[config.mk]
export PLATFORM = asap7
export DESIGN_NAME = rayand_arbiter
export DESIGN_NICKNAME = d
export VERILOG_FILES = /design/src/rtl/rayand_arbiter.sv
export SDC_FILE = /design/constraint.sdc
export NUM_CORES = 1
export LEC_CHECK = 0
export BUFFER_PORTS_ARGS = -buffer_cell BUFx2_ASAP7_75t_R
export CORE_MARGIN = 1.2
export CORE_UTILIZATION = 59
export CORNER = TC
export CTS_CLUSTER_DIAMETER = 30
export DETAILED_ROUTE_END_ITERATION = 7
export HOLD_SLACK_MARGIN = 5.0
export PLACE_DENSITY = 0.95
export SLEW_MARGIN = 20
export SYNTH_ARGS = -nofsm -noshare
export SYNTH_HDL_FRONTEND = slang
export SYNTH_SLANG_ARGS = --single-unit
[constraint.sdc]
# times in ps, capacitances in fF
create_clock -name clk -period 490 [get_ports clk]
set_input_delay 24.5 -clock clk [delete_from_list [all_inputs] [get_ports clk]]
set_output_delay 24.5 -clock clk [all_outputs]
set_load 2 [all_outputs]
[src/rtl/rayand_arbiter.sv]
// Round-robin arbiter sharing one registered bitwise-AND stage between N_REQ requesters.
// Latency: grant 1 edge after req in IDLE, done 1 cycle after grant, back to IDLE 1 cycle later.
// Backpressure: none. One operation at a time, and req is ignored while busy.
//
// Ports:
//   clk, rst          rising-edge clock, synchronous active-high reset
//   req               per-requester request (bit i = requester i)
//   a_bus, b_bus      packed operands, requester i at [i*WIDTH +: WIDTH]
//   gnt               one-hot grant pulse
//   busy              high while an operation is in flight
//   done, done_id     result-valid pulse and owning requester index
//   result            A & B of the granted requester, held until next done
//   op_count          completed operations, wraps silently
module rayand_arbiter #(
  parameter int N_REQ = 4,
  parameter int WIDTH = 8,
  parameter int ID_W  = 2
) (
  input  logic                   clk,
  input  logic                   rst,
  input  logic [N_REQ-1:0]       req,
  input  logic [N_REQ*WIDTH-1:0] a_bus,
  input  logic [N_REQ*WIDTH-1:0] b_bus,
  output logic [N_REQ-1:0]       gnt,
  output logic                   busy,
  output logic                   done,
  output logic [ID_W-1:0]        done_id,
  output logic [WIDTH-1:0]       result,
  output logic [15:0]            op_count
);

  typedef enum logic [1:0] {IDLE, CALC, DONE} state_t;

  state_t           state, state_nxt;
  logic [ID_W-1:0]  ptr;
  logic [ID_W-1:0]  op_id;
  logic [WIDTH-1:0] op_a, op_b;
  logic [ID_W-1:0]  win;
  logic             win_vld;

  // Round-robin search: first asserted req at or after ptr, wrapping at N_REQ.
  always_comb begin
    int idx;
    idx     = 0;
    win     = '0;
    win_vld = 1'b0;
    for (int k = 0; k < N_REQ; k++) begin
      idx = int'(ptr) + k;
      if (idx >= N_REQ) idx = idx - N_REQ;
      if (!win_vld && req[idx]) begin
        win_vld = 1'b1;
        win     = ID_W'(idx);
      end
    end
  end

  always_comb begin
    state_nxt = state;
    case (state)
      IDLE:    if (win_vld) state_nxt = CALC;
      CALC:    state_nxt = DONE;
      DONE:    state_nxt = IDLE;
      default: state_nxt = IDLE;
    endcase
  end

  always_ff @(posedge clk) begin
    if (rst) begin
      state    <= IDLE;
      ptr      <= '0;
      op_id    <= '0;
      op_a     <= '0;
      op_b     <= '0;
      gnt      <= '0;
      done     <= 1'b0;
      done_id  <= '0;
      result   <= '0;
      op_count <= '0;
    end else begin
      state <= state_nxt;
      gnt   <= '0;
      done  <= 1'b0;
      case (state)
        IDLE: begin
          // Operands are captured only here; later changes on the bus are ignored.
          if (win_vld) begin
            gnt   <= N_REQ'(1) << win;
            op_a  <= a_bus[win*WIDTH +: WIDTH];
            op_b  <= b_bus[win*WIDTH +: WIDTH];
            op_id <= win;
          end
        end
        CALC: begin
          result  <= op_a & op_b;
          done_id <= op_id;
          done    <= 1'b1;
        end
        DONE: begin
          op_count <= op_count + 16'd1;
          // Pointer moves past the last winner so it gets lowest priority next.
          ptr <= (op_id == ID_W'(N_REQ - 1)) ? '0 : op_id + ID_W'(1);
        end
        default: ;
      endcase
    end
  end

  assign busy = (state != IDLE);

endmodule

==> Implementation_results.wiki, run 1 <==
{| class="wikitable"
! Metric !! Value
|-
| CTS H-Tree Depth || 2
|-
| Yosys cell types || 29
|-
| Cell-by-cell listing of the critical path || OR4x1 -> OR4x1 -> OR5x1 -> XNOR2x2 -> AND2x2
|-
| Total M3 wirelength after detailed routing || 487 microns
|-
| Arrival time reported for the critical path endpoint || 367 ps
|-
| Leading cell types by total area after synthesis || DFFHQNx1_ASAP7_75t_R 31%, AND2x2_ASAP7_75t_R 9.9%, AOI221x1_ASAP7_75t_R 6.5%
|-
| Main synth FF type || DFFHQNx1_ASAP7_75t_R
|-
| Reg2reg end || op_count[15]
|-
| Sequential cell area in the final layout || 15.45 sq um
|-
| Maximum net fanout on the critical path || 11
|-
| Async set-reset flop share out of synthesis || 0%
|-
| Leakage component of the power || 49.69 nW
|-
| Max Root-Sink Buffers || 2
|-
| Endpoint type of the worst setup path || flop
|-
| Synth-to-layout area growth || 16.46%
|-
| Number of diodes || 0
|-
| Peak VDD IR || 0.001776 V
|-
| Startpoint-to-endpoint class of the critical path || reg2reg
|-
| Residual DRC count || 0
|-
| Number of synthesized register bits || 53
|-
| Number of buffers inserted by post-CTS setup repair || 0
|-
| Worst stage delay on the critical path || 74 ps
|-
| Worst min-delay path startpoint || b_bus[1]
|-
| Global-route usage over all layers || 9.371%
|-
| Cell area after technology mapping || 50.32 sq um
|-
| Latest clock arrival within the worst-skew pair || 59 ps
|-
| Worst relative slew slack || 63.57%
|-
| Die Y-Extent || 11.63 microns
|-
| Total power per unit cell area || 5222 mW/mm^2
|-
| Buffer cell driving the clock tree root || BUFx2_ASAP7_75t_R
|-
| Final-report hold violation count || 0
|-
| Synth area leader || DFFHQNx1_ASAP7_75t_R
|-
| Startpoint types || flop
|-
| Combinational family with the most area after synthesis || compound AO/OA/AOI/OAI gates
|-
| Number of sinks handled by clock tree synthesis || 53
|-
| Final period util || 65.14%
|-
| Critical path's most frequent cell || OR4x1_ASAP7_75t_R
|-
| Depth of the worst register-to-register path || 5
|-
| PostCTS Resize Cnt || 0
|-
| Net count, final || 556
|-
| Xor and xnor fraction of the mapped netlist area || 1.941%
|-
| Path type of the worst min-delay path || in2reg
|-
| Fraction of the core area covered by cells at the end of the flow || 71.64%
|-
| Count leader, synth || AND2x2_ASAP7_75t_R
|-
| Adder-cell area share of the yosys netlist || 0%
|-
| Worst path slowest cell || DFFHQNx1_ASAP7_75t_R
|-
| Outcome || finished, final reports clean
|-
| Max-cap check violation count || 0
|-
| Clock-pin slew on the worst setup and hold paths || 47 ps
|-
| ANT nets after route || 0
|-
| Number of stages on the worst hold path || 3
|-
| Slew at the pin closest to its max-slew limit || 116.6 ps
|-
| Overflow after GRT || 0
|-
| Number of DRC markers in iteration 0 || 148
|-
| Minimum clock period || 319.2 ps
|-
| HPWL Detailed || 854.2 microns
|-
| Clock buffers created by TritonCTS || 5
|-
| Area of the core region || 81.79 sq um
|-
| Synthesized netlist net count || 469
|-
| Peak Freq || 3133 MHz
|-
| Via total after detailed routing || 3992
|-
| RSZ-0062 raised after global routing || false
|-
| Die ar. || 135.4 sq um
|-
| Worst setup skew after layout || 6.834 ps
|-
| Final-layout fill cell count || 419
|-
| Routed WL || 1067 microns
|-
| Launch point of the worst path || op_count[1]
|-
| Number of endpoints failing setup at the final stage || 0
|-
| Wire length of the first global-routing pass || 1704 microns
|-
| Area share of the largest cell type after synthesis || 30.72%
|-
| WL M4 || 145 microns
|-
| Syn_area_per_cell || 0.1261 sq um
|-
| TritonRoute pass-1 iters || 4
|-
| Routed len/inst || 1.929 microns
|-
| Gate count of the mapped netlist || 399
|-
| Via density per instance || 7.219
|-
| Number of global-route vias before repair || 3760
|-
| Worst reg2reg setup slack || 171 ps
|-
| Wire length the detailed router placed on M2 || 367 microns
|-
| Register area share after synthesis || 30.72%
|-
| Number of I/O port buffers || 101
|-
| Maximum number of pins on one net before global-route repair || 38
|-
| Final number of max-transition violations || 0
|-
| Boundary Pins || 102
|-
| Final weighted congestion of routability-driven global placement || 0.5468
|-
| Most used standard cells in the synthesized netlist || 57 x AND2x2_ASAP7_75t_R, 55 x INVx1_ASAP7_75t_R, 53 x DFFHQNx1_ASAP7_75t_R
|-
| Critical R2R Launch || op_count[1]
|-
| Worst Path Required || 538 ps
|-
| Simple logic cell fraction of the synthesized area || 22.31%
|-
| TritonCTS clock tree || built
|-
| Number of warnings reported in the yosys synthesis log || 1
|-
| Cell Rows || 33
|-
| Multi-input gate area || 29.48 sq um
|-
| Area fraction in compound gates after synthesis || 34.34%
|-
| Worst setup path end || op_count[15]
|-
| Final setup TNS || 0 ps
|-
| Starting Density || 61.52%
|-
| Fraction of layout cells with a size suffix above 1 || 50.51%
|-
| Floorplan die width || 11.63 microns
|-
| CTS Hold Buffers Added || 3
|}
worst max-delay path, delay by kind of cell, from the launching register on:
family | cells | cell delay [ps]
simple gates | 4 | 201
xor+xnor | 1 | 32
flops | 1 | 74
report_power, final:
group          switching [mW]  internal [mW]
registers             0.00604          0.141
clock network          0.0392         0.0346
logic                  0.0425         0.0428
stage by stage:
step / setup slack (ps) / power [mW] / instances / hold slack (ps) / cell area (sq um)
after floorplan: 198.8 / 0.2213 / 399 / 42.47 / 50.32
after global placement: 176.8 / 0.2350 / 539 / 61.56 / 57.21
after detailed placement: 168.0 / 0.2368 / 539 / 63.11 / 57.21
after CTS: 174.6 / 0.3053 / 550 / 5.634 / 58.38
after global routing: 164.2 / 0.3135 / 553 / 5.034 / 58.60
final: 170.8 / 0.3060 / 553 / 6.233 / 58.60
cells in the final DEF (no fill, tap or decap), drive strengths merged, types with 17 or more instances in the layout:
cell / netlist / routed
AND2: 57 / 57
BUF: 33 / 121
DFFHQN: 53 / 53
OAI21: 20 / 20
AND3: 17 / 17
OA21: 24 / 24
INV: 56 / 56
AO221: 17 / 17
metal layers:
metal  GRT usage [%]  share of wire (%)  vias up
M6                 0                  0        0
M1                 -                  -     1600
M3             17.38                 46      297
M4             4.560                 14       59
M2             20.38                 34     2036
M7                 0                  0        -
M5             3.733                6.2        0
worst min-delay path by stage:
stage | endpoint | slack, ps
2_1_floorplan | result[0] | 42
3_3_place_gp | result[1] | 62
3_5_place_dp | result[4] | 63
4_1_cts | op_b[3] | 6
5_1_grt | op_b[0] | 5
6_report | op_b[1] | 6
cell families after synthesis:
logic type                count (synthesis)
AOI/OAI and AO/OA                       125
xor gates and xnor gates                  6
buffers and inverters                    89
DFF                                      53
and+or+nand+nor                         126
flip-flops by register name (all words and copies together) (netlist names):
signal,count
result,8
done,1
state,2
op_count,16
gnt,4
op_b,8
done_id,2
op_a,8
ptr,2
op_id,2
layout make-up:
cell class / count / area share, %
clock buffer: 8 / 1.617
inverter: 56 / 4.205
tap: 66 / 3.284
multi-input combinational: 257 / 50.31
timing repair buffer: 113 / 14.21
sequential: 53 / 26.37
Power figures use the tool's default switching activity.
==> inputs of run 2 (changes only) <==
--- a/config.mk
+++ b/config.mk
@@ -7,12 +7,12 @@
 export LEC_CHECK = 0
 export BUFFER_PORTS_ARGS = -buffer_cell BUFx2_ASAP7_75t_R
 export CORE_MARGIN = 1.2
-export CORE_UTILIZATION = 59
+export CORE_UTILIZATION = 54
 export CORNER = TC
 export CTS_CLUSTER_DIAMETER = 30
 export DETAILED_ROUTE_END_ITERATION = 7
 export HOLD_SLACK_MARGIN = 5.0
-export PLACE_DENSITY = 0.95
+export PLACE_DENSITY = 0.89
 export SLEW_MARGIN = 20
 export SYNTH_ARGS = -nofsm -noshare
 export SYNTH_HDL_FRONTEND = slang
==> constraint.sdc (replaced) <==
# times in ps, capacitances in fF
create_clock -name clk -period 330 [get_ports clk]
set_input_delay 16.5 -clock clk [delete_from_list [all_inputs] [get_ports clk]]
set_output_delay 16.5 -clock clk [all_outputs]
set_load 2 [all_outputs]
==> run 2 against run 1 <==
Compared with the run above: first-iteration DRC count grew 26%; via count grew 2.6%; power grew 45%; wire length grew 1.9%; clock power grew 27%; register-to-register slack lost 160 ps; flip-flop and latch count is the same.
==> Implementation_results.wiki, run 2 (synthesis gave the netlist of run 1 again) <==
{| class="wikitable"
! Metric !! Value
|-
| Worst stage delay on the critical path || 73 ps (-2 ps)
|-
| Multi-input gate area || 29.48 sq um (unchanged)
|-
| Peak VDD IR || 0.003115 V (+75%)
|-
| Total non-filler cell area in the finished layout || 60.45 sq um (+3.2%)
|-
| Overflow after GRT || 0 (unchanged)
|-
| Max Root-Sink Buffers || 2 (unchanged)
|-
| Worst relative slew slack || 67.08% (+3.5 points)
|-
| HPWL Detailed || 853.9 microns (about the same)
|-
| CP Depth || 5 (unchanged)
|-
| Number of buffers inserted by post-CTS setup repair || 0 (unchanged)
|-
| Net count, final || 577 (+3.8%)
|-
| Wire length of the first global-routing pass || 1749 microns (+2.6%)
|-
| Residual DRC count || 0 (unchanged)
|-
| Synth-to-layout area growth || 20.14%
|-
| Highest-count cells in the layout ignoring fill and taps || 127 x BUFx2_ASAP7_75t_R, 57 x AND2x2_ASAP7_75t_R, 55 x INVx1_ASAP7_75t_R
|-
| RSZ-0062 raised after global routing || false
|-
| TritonCTS clock tree || built
|-
| Cell-by-cell listing of the critical path || OR4x1 -> OR4x1 -> OR5x1 -> XNOR2x2 -> AND2x2
|-
| Number of diodes || 0 (unchanged)
|-
| Number of DRC markers in iteration 0 || 187 (+26%)
|-
| Startpoint types || flop
|-
| Minimum clock period || 315.2 ps (-3.992 ps)
|-
| Most common library cell in the layout ignoring fill and taps || BUFx2_ASAP7_75t_R
|-
| Clock-pin slew on the worst setup and hold paths || 49 ps (+3 ps)
|-
| Routed WL || 1087 microns (+1.9%)
|-
| Leakage component of the power || 51.83 nW (+4.3%)
|-
| Depth of the worst register-to-register path || 5 (unchanged)
|-
| Starting Density || 55.71% (-5.8 points)
|-
| Endpoint type of the worst setup path || flop
|-
| PostCTS Resize Cnt || 0 (unchanged)
|-
| Cell Rows || 35 (+6.1%)
|-
| Final-layout fill cell count || 467 (+11%)
|-
| Outcome || finished, final reports clean
|-
| M3 Resource Use GR || 17.06% (-0.32 points)
|-
| ANT nets after route || 0 (unchanged)
|-
| Die Y-Extent || 12.05 microns (+3.6%)
|-
| Global Route M2 Usage || 19.68% (-0.70 points)
|-
| GRT M4 Usage || 2.542% (-2.0 points)
|-
| Number of sinks handled by clock tree synthesis || 53 (unchanged)
|-
| Worst path slowest cell || DFFHQNx1_ASAP7_75t_R
|-
| Number of global-route vias before repair || 3869 (+2.9%)
|-
| Boundary Pins || 102 (unchanged)
|-
| Largest register by flop count || op_count
|-
| Buffer cell driving the clock tree root || BUFx2_ASAP7_75t_R
|-
| Final-report hold violation count || 0 (unchanged)
|-
| Number of I/O port buffers || 101 (unchanged)
|-
| Area of the core region || 90.32 sq um (+10%)
|-
| Dominant delay contributor by cell family on the critical path || simple AND/OR/NAND/NOR gates
|-
| Worst setup skew after layout || 7.991 ps (+1.157 ps)
|-
| Sequential cell area in the final layout || 15.45 sq um (unchanged)
|-
| Critical R2R Launch || op_count[2]
|-
| Arrival time reported for the critical path endpoint || 364 ps (-3 ps)
|-
| Worst setup path end || op_count[15]
|-
| Final setup TNS || 0 ps (unchanged)
|-
| Placed inst area || 58.23 sq um (+1.8%)
|-
| Die ar. || 145.3 sq um (+7.3%)
|-
| Number of endpoints failing setup at the final stage || 0 (unchanged)
|-
| Floorplan die width || 12.05 microns (+3.6%)
|-
| Max FFs per register || 16 (unchanged)
|-
| CTS Hold Buffers Added || 20 (+17)
|-
| Peak Freq || 3173 MHz (+1.3%)
|-
| Path type of the worst min-delay path || in2reg
|-
| Final number of max-transition violations || 0 (unchanged)
|-
| Maximum number of pins on one net before global-route repair || 35 (-7.9%)
|-
| Final weighted congestion of routability-driven global placement || 0.5936 (+8.6%)
|-
| Final period util || 95.51% (+30 points)
|-
| Critical path's most frequent cell || OR4x1_ASAP7_75t_R
|-
| Slew at the pin closest to its max-slew limit || 105.3 ps (-11.24 ps)
|-
| Via total after detailed routing || 4096 (+2.6%)
|-
| Routed len/inst || 1.881 microns (-2.5%)
|-
| Most used routing layer || M2
|-
| Via density per instance || 7.087 (-1.8%)
|-
| Final worst hold slack || 11.39 ps (+5.155 ps)
|-
| Latest clock arrival within the worst-skew pair || 60 ps (about the same)
|-
| TritonRoute pass-1 iters || 4 (unchanged)
|-
| Total power per unit cell area || 7360 mW/mm^2 (+41%)
|-
| Worst path bufs/invs || 0 (unchanged)
|-
| Max-cap check violation count || 0 (unchanged)
|-
| Worst Path Required || 379 ps (-159 ps)
|-
| CTS H-Tree Depth || 2 (unchanged)
|-
| Clock buffers created by TritonCTS || 5 (unchanged)
|-
| Global-route usage over all layers || 8.876% (-0.49 points)
|-
| Launch point of the worst path || op_count[2]
|-
| Maximum net fanout on the critical path || 11 (unchanged)
|-
| Fraction of layout cells with a size suffix above 1 || 52.56% (+2.0 points)
|-
| Startpoint-to-endpoint class of the critical path || reg2reg
|-
| Worst reg2reg setup slack || 15 ps (-156 ps)
|-
| Reg2reg end || op_count[15]
|}
==> run 2: worst min path at each step <==
stage          startpoint   endpoint  slack (ps)  cells after the start
2_1_floorplan         rst  result[0]          34                      2
3_3_place_gp          rst  result[0]          54                      2
3_5_place_dp          rst  result[7]          55                      2
4_1_cts          b_bus[8]    op_b[0]          11                      4
5_1_grt         b_bus[15]    op_b[7]           8                      4
6_report        b_bus[15]    op_b[7]          11                      4
==> run 2: power breakdown <==
| group | total, mW | switching (mW) | internal (mW) | leakage, nW |
|---|---|---|---|---|
| Combinational | 0.134 | 0.0655 | 0.0689 | 39.2 |
| Clock | 0.0939 | 0.0605 | 0.0334 | 0.870 |
| Sequential | 0.217 | 0.00758 | 0.209 | 11.8 |
==> run 2: layer usage <==
metal  wire length, microns  share of wire, %
M3                      503                46
M6                        0                 0
M7                        0                 0
M4                      114                10
M2                      392                36
M5                       76               7.0
==> run 2: stage by stage <==
step                      setup slack [ps]  power, mW  utilization (%)  cells
after detailed placement             23.84     0.3552            64.47    550
final                                14.83     0.4449            66.92    578
after CTS                            18.05     0.4441            66.92    578
after global placement               28.89     0.3533            64.47    550
after floorplan                      38.75     0.3285                -    399
after global routing                 5.424     0.4569            66.92    578
==> run 2: worst reg2reg max path: stages (launching register included) <==
cell,delay [ps]
DFFHQNx1_ASAP7_75t_R,73
OR4x1_ASAP7_75t_R,51
OR4x1_ASAP7_75t_R,68
OR5x1_ASAP7_75t_R,62
XNOR2x2_ASAP7_75t_R,32
AND2x2_ASAP7_75t_R,19
==> run 2: final cells by class <==
class,count,share of cell area [%]
Clock buffer,7,1.061
Clock inverter,1,0.1930
Inverter,56,4.076
Multi-Input combinational cell,257,48.77
Sequential cell,53,25.57
Tap cell,70,3.377
Timing Repair Buffer,134,16.96
==> inputs of run 3 (changes only) <==
--- a/config.mk
+++ b/config.mk
@@ -9,9 +9,9 @@
 export CORE_MARGIN = 1.2
 export CORE_UTILIZATION = 54
 export CORNER = TC
-export CTS_CLUSTER_DIAMETER = 30
 export DETAILED_ROUTE_END_ITERATION = 7
 export HOLD_SLACK_MARGIN = 5.0
+export MAX_ROUTING_LAYER = M5
 export PLACE_DENSITY = 0.89
 export SLEW_MARGIN = 20
 export SYNTH_ARGS = -nofsm -noshare
==> run 3 against run 2 <==
Compared with the run above: via count grew 0.90%; critical path depth is the same; design area is essentially flat; worst hold slack lost 1.6 ps; critical endpoint unchanged; critical path type unchanged; clock power grew 2.2%; clock skew shrank 0.86 ps; die area is the same; largest cell class unchanged; sequential power is essentially flat; global-route usage grew 2.7 points; worst setup slack lost 2.4 ps; first-iteration DRC count grew 3.2%; fmax shrank 0.75%.
==> Implementation_results.wiki, run 3 (synthesis gave the netlist of run 1 again) <==
{| class="wikitable"
! Metric !! Value
|-
| TritonCTS clock tree || built
|-
| Worst setup path end || op_count[15]
|-
| Clock-pin slew on the worst setup and hold paths || 50 ps (about the same)
|-
| Clock buffers created by TritonCTS || 5 (unchanged)
|-
| Number of buffers inserted by post-CTS setup repair || 0 (unchanged)
|-
| Area of the core region || 90.32 sq um (unchanged)
|-
| Routed len/inst || 1.884 microns (+0.18%)
|-
| TritonRoute pass-1 iters || 4 (unchanged)
|-
| Number of I/O port buffers || 101 (unchanged)
|-
| HPWL Detailed || 849.7 microns (-0.49%)
|-
| Peak VDD IR || 0.003147 V (+1.0%)
|-
| Worst setup skew after layout || 7.134 ps (-0.8570 ps)
|-
| Largest register by flop count || op_count
|-
| Worst relative slew slack || 66.19% (-0.89 points)
|-
| Startpoint-to-endpoint class of the critical path || reg2reg
|-
| Maximum net fanout on the critical path || 11 (unchanged)
|-
| Number of diodes || 0 (unchanged)
|-
| Residual DRC count || 0 (unchanged)
|-
| Launch point of the worst path || op_count[2]
|-
| Fraction of layout cells with a size suffix above 1 || 52.56% (unchanged)
|-
| Outcome || finished, final reports clean
|-
| CTS Hold Buffers Added || 20 (unchanged)
|-
| ANT nets after route || 0 (unchanged)
|-
| Max Root-Sink Buffers || 2 (unchanged)
|-
| Arrival time reported for the critical path endpoint || 364 ps (about the same)
|-
| Total power after layout || 0.4472 mW (+0.50%)
|-
| Final number of max-transition violations || 0 (unchanged)
|-
| Synth-to-layout area growth || 20.20% (about the same)
|-
| Floorplan die width || 12.05 microns (unchanged)
|-
| Number of global-route vias before repair || 3895 (+0.67%)
|-
| Peak Freq || 3149 MHz (-0.75%)
|-
| Net count, final || 577 (unchanged)
|-
| Cell Rows || 35 (unchanged)
|-
| Total power per unit cell area || 7394 mW/mm^2 (+0.45%)
|-
| Wire length the detailed router placed on M2 || 429 microns (+9.4%)
|-
| Minimum clock period || 317.6 ps (+2.398 ps)
|-
| Reg2reg end || op_count[15]
|-
| Number of sinks handled by clock tree synthesis || 53 (unchanged)
|-
| Final setup TNS || 0 ps (unchanged)
|-
| Critical R2R Launch || op_count[2]
|-
| Buffer cell driving the clock tree root || BUFx2_ASAP7_75t_R
|-
| Worst Path Required || 377 ps (-2 ps)
|-
| Die Y-Extent || 12.05 microns (unchanged)
|-
| Most common library cell in the layout ignoring fill and taps || BUFx2_ASAP7_75t_R
|-
| Overflow after GRT || 0 (unchanged)
|-
| Final period util || 96.23% (+0.73 points)
|-
| Depth of the worst register-to-register path || 5 (unchanged)
|-
| Endpoint type of the worst setup path || flop
|-
| Starting Density || 55.71% (unchanged)
|-
| Path type of the worst min-delay path || in2reg
|-
| WL M4 || 93 microns (-18%)
|-
| Latest clock arrival within the worst-skew pair || 59 ps (about the same)
|-
| Via total after detailed routing || 4133 (+0.90%)
|-
| Maximum number of pins on one net before global-route repair || 35 (unchanged)
|-
| Boundary Pins || 102 (unchanged)
|-
| Wire length of the first global-routing pass || 1777 microns (+1.6%)
|-
| Via density per instance || 7.151 (+0.90%)
|-
| RSZ-0062 raised after global routing || false
|-
| Final-layout fill cell count || 458 (-1.9%)
|-
| Global-route usage over all layers || 11.57% (+2.7 points)
|-
| Highest-count cells in the layout ignoring fill and taps || 126 x BUFx2_ASAP7_75t_R, 57 x AND2x2_ASAP7_75t_R, 55 x INVx1_ASAP7_75t_R
|-
| Total M3 wirelength after detailed routing || 510 microns (+1.4%)
|-
| PostCTS Resize Cnt || 0 (unchanged)
|-
| Number of endpoints failing setup at the final stage || 0 (unchanged)
|-
| Max-cap check violation count || 0 (unchanged)
|-
| Routed WL || 1089 microns (+0.18%)
|-
| Startpoint types || flop
|-
| Final weighted congestion of routability-driven global placement || 0.6485 (+9.2%)
|-
| Worst reg2reg setup slack || 12 ps (-2 ps)
|-
| Slew at the pin closest to its max-slew limit || 108.2 ps (+2.847 ps)
|-
| Max FFs per register || 16 (unchanged)
|-
| Number of DRC markers in iteration 0 || 193 (+3.2%)
|-
| Leakage component of the power || 51.88 nW (about the same)
|-
| CTS H-Tree Depth || 2 (unchanged)
|-
| Final-report hold violation count || 0 (unchanged)
|-
| Die ar. || 145.3 sq um (unchanged)
|}
run 3: power by group:
part           total [mW]  internal (mW)  switching, mW
Clock              0.0960         0.0358         0.0602
Combinational       0.135         0.0689         0.0656
Sequential          0.217          0.209        0.00769
Total               0.447          0.314          0.133
run 3: how the worst min path moves through the flow:
stage	slack, ps	to	from	depth (start not counted)
2_1_floorplan	34	result[0]	rst	2
3_3_place_gp	54	result[0]	rst	2
3_5_place_dp	56	result[7]	rst	2
4_1_cts	9	gnt[0]	req[2]	4
5_1_grt	10	op_b[7]	b_bus[15]	4
6_report	10	gnt[0]	req[2]	4
run 3: layout make-up:
cell class	count	area (sq um)	area share [%]
clock buffers	7	0.6853	1.133
clock inverters	1	0.1021	0.1688
inverters	56	2.464	4.074
multi-input cells	257	29.48	48.75
flip-flops and latches	53	15.45	25.55
well taps	70	2.041	3.375
repair buffers	134	10.25	16.95
run 3: through the flow:
step,cell area [sq um],setup WS [ps],std cells,util (%),hold slack [ps]
final,60.48,12.43,578,66.96,9.813
after global routing,60.48,5.205,578,66.96,9.674
after global placement,58.23,27.67,550,64.47,54.27
after detailed placement,58.23,21.76,550,64.47,55.60
after CTS,60.48,14.62,578,66.96,9.335
after floorplan,50.32,38.75,399,-,34.47
run 3: layer usage:
| layer | global-route usage [%] | vias to the layer above | part of all wire (%) |
|---|---|---|---|
| M6 | - | 0 | 0 |
| M1 | - | 1642 | - |
| M7 | - | - | 0 |
| M2 | 20.83 | 2147 | 39 |
| M5 | 3.178 | 0 | 5.1 |
| M3 | 17.35 | 280 | 47 |
| M4 | 1.839 | 64 | 8.5 |
run 3: worst max-delay path, stage by stage (launching register included):
cell                  delay [ps]
DFFHQNx1_ASAP7_75t_R          72
OR4x1_ASAP7_75t_R             50
OR4x1_ASAP7_75t_R             69
OR5x1_ASAP7_75t_R             61
XNOR2x2_ASAP7_75t_R           32
AND2x2_ASAP7_75t_R            19
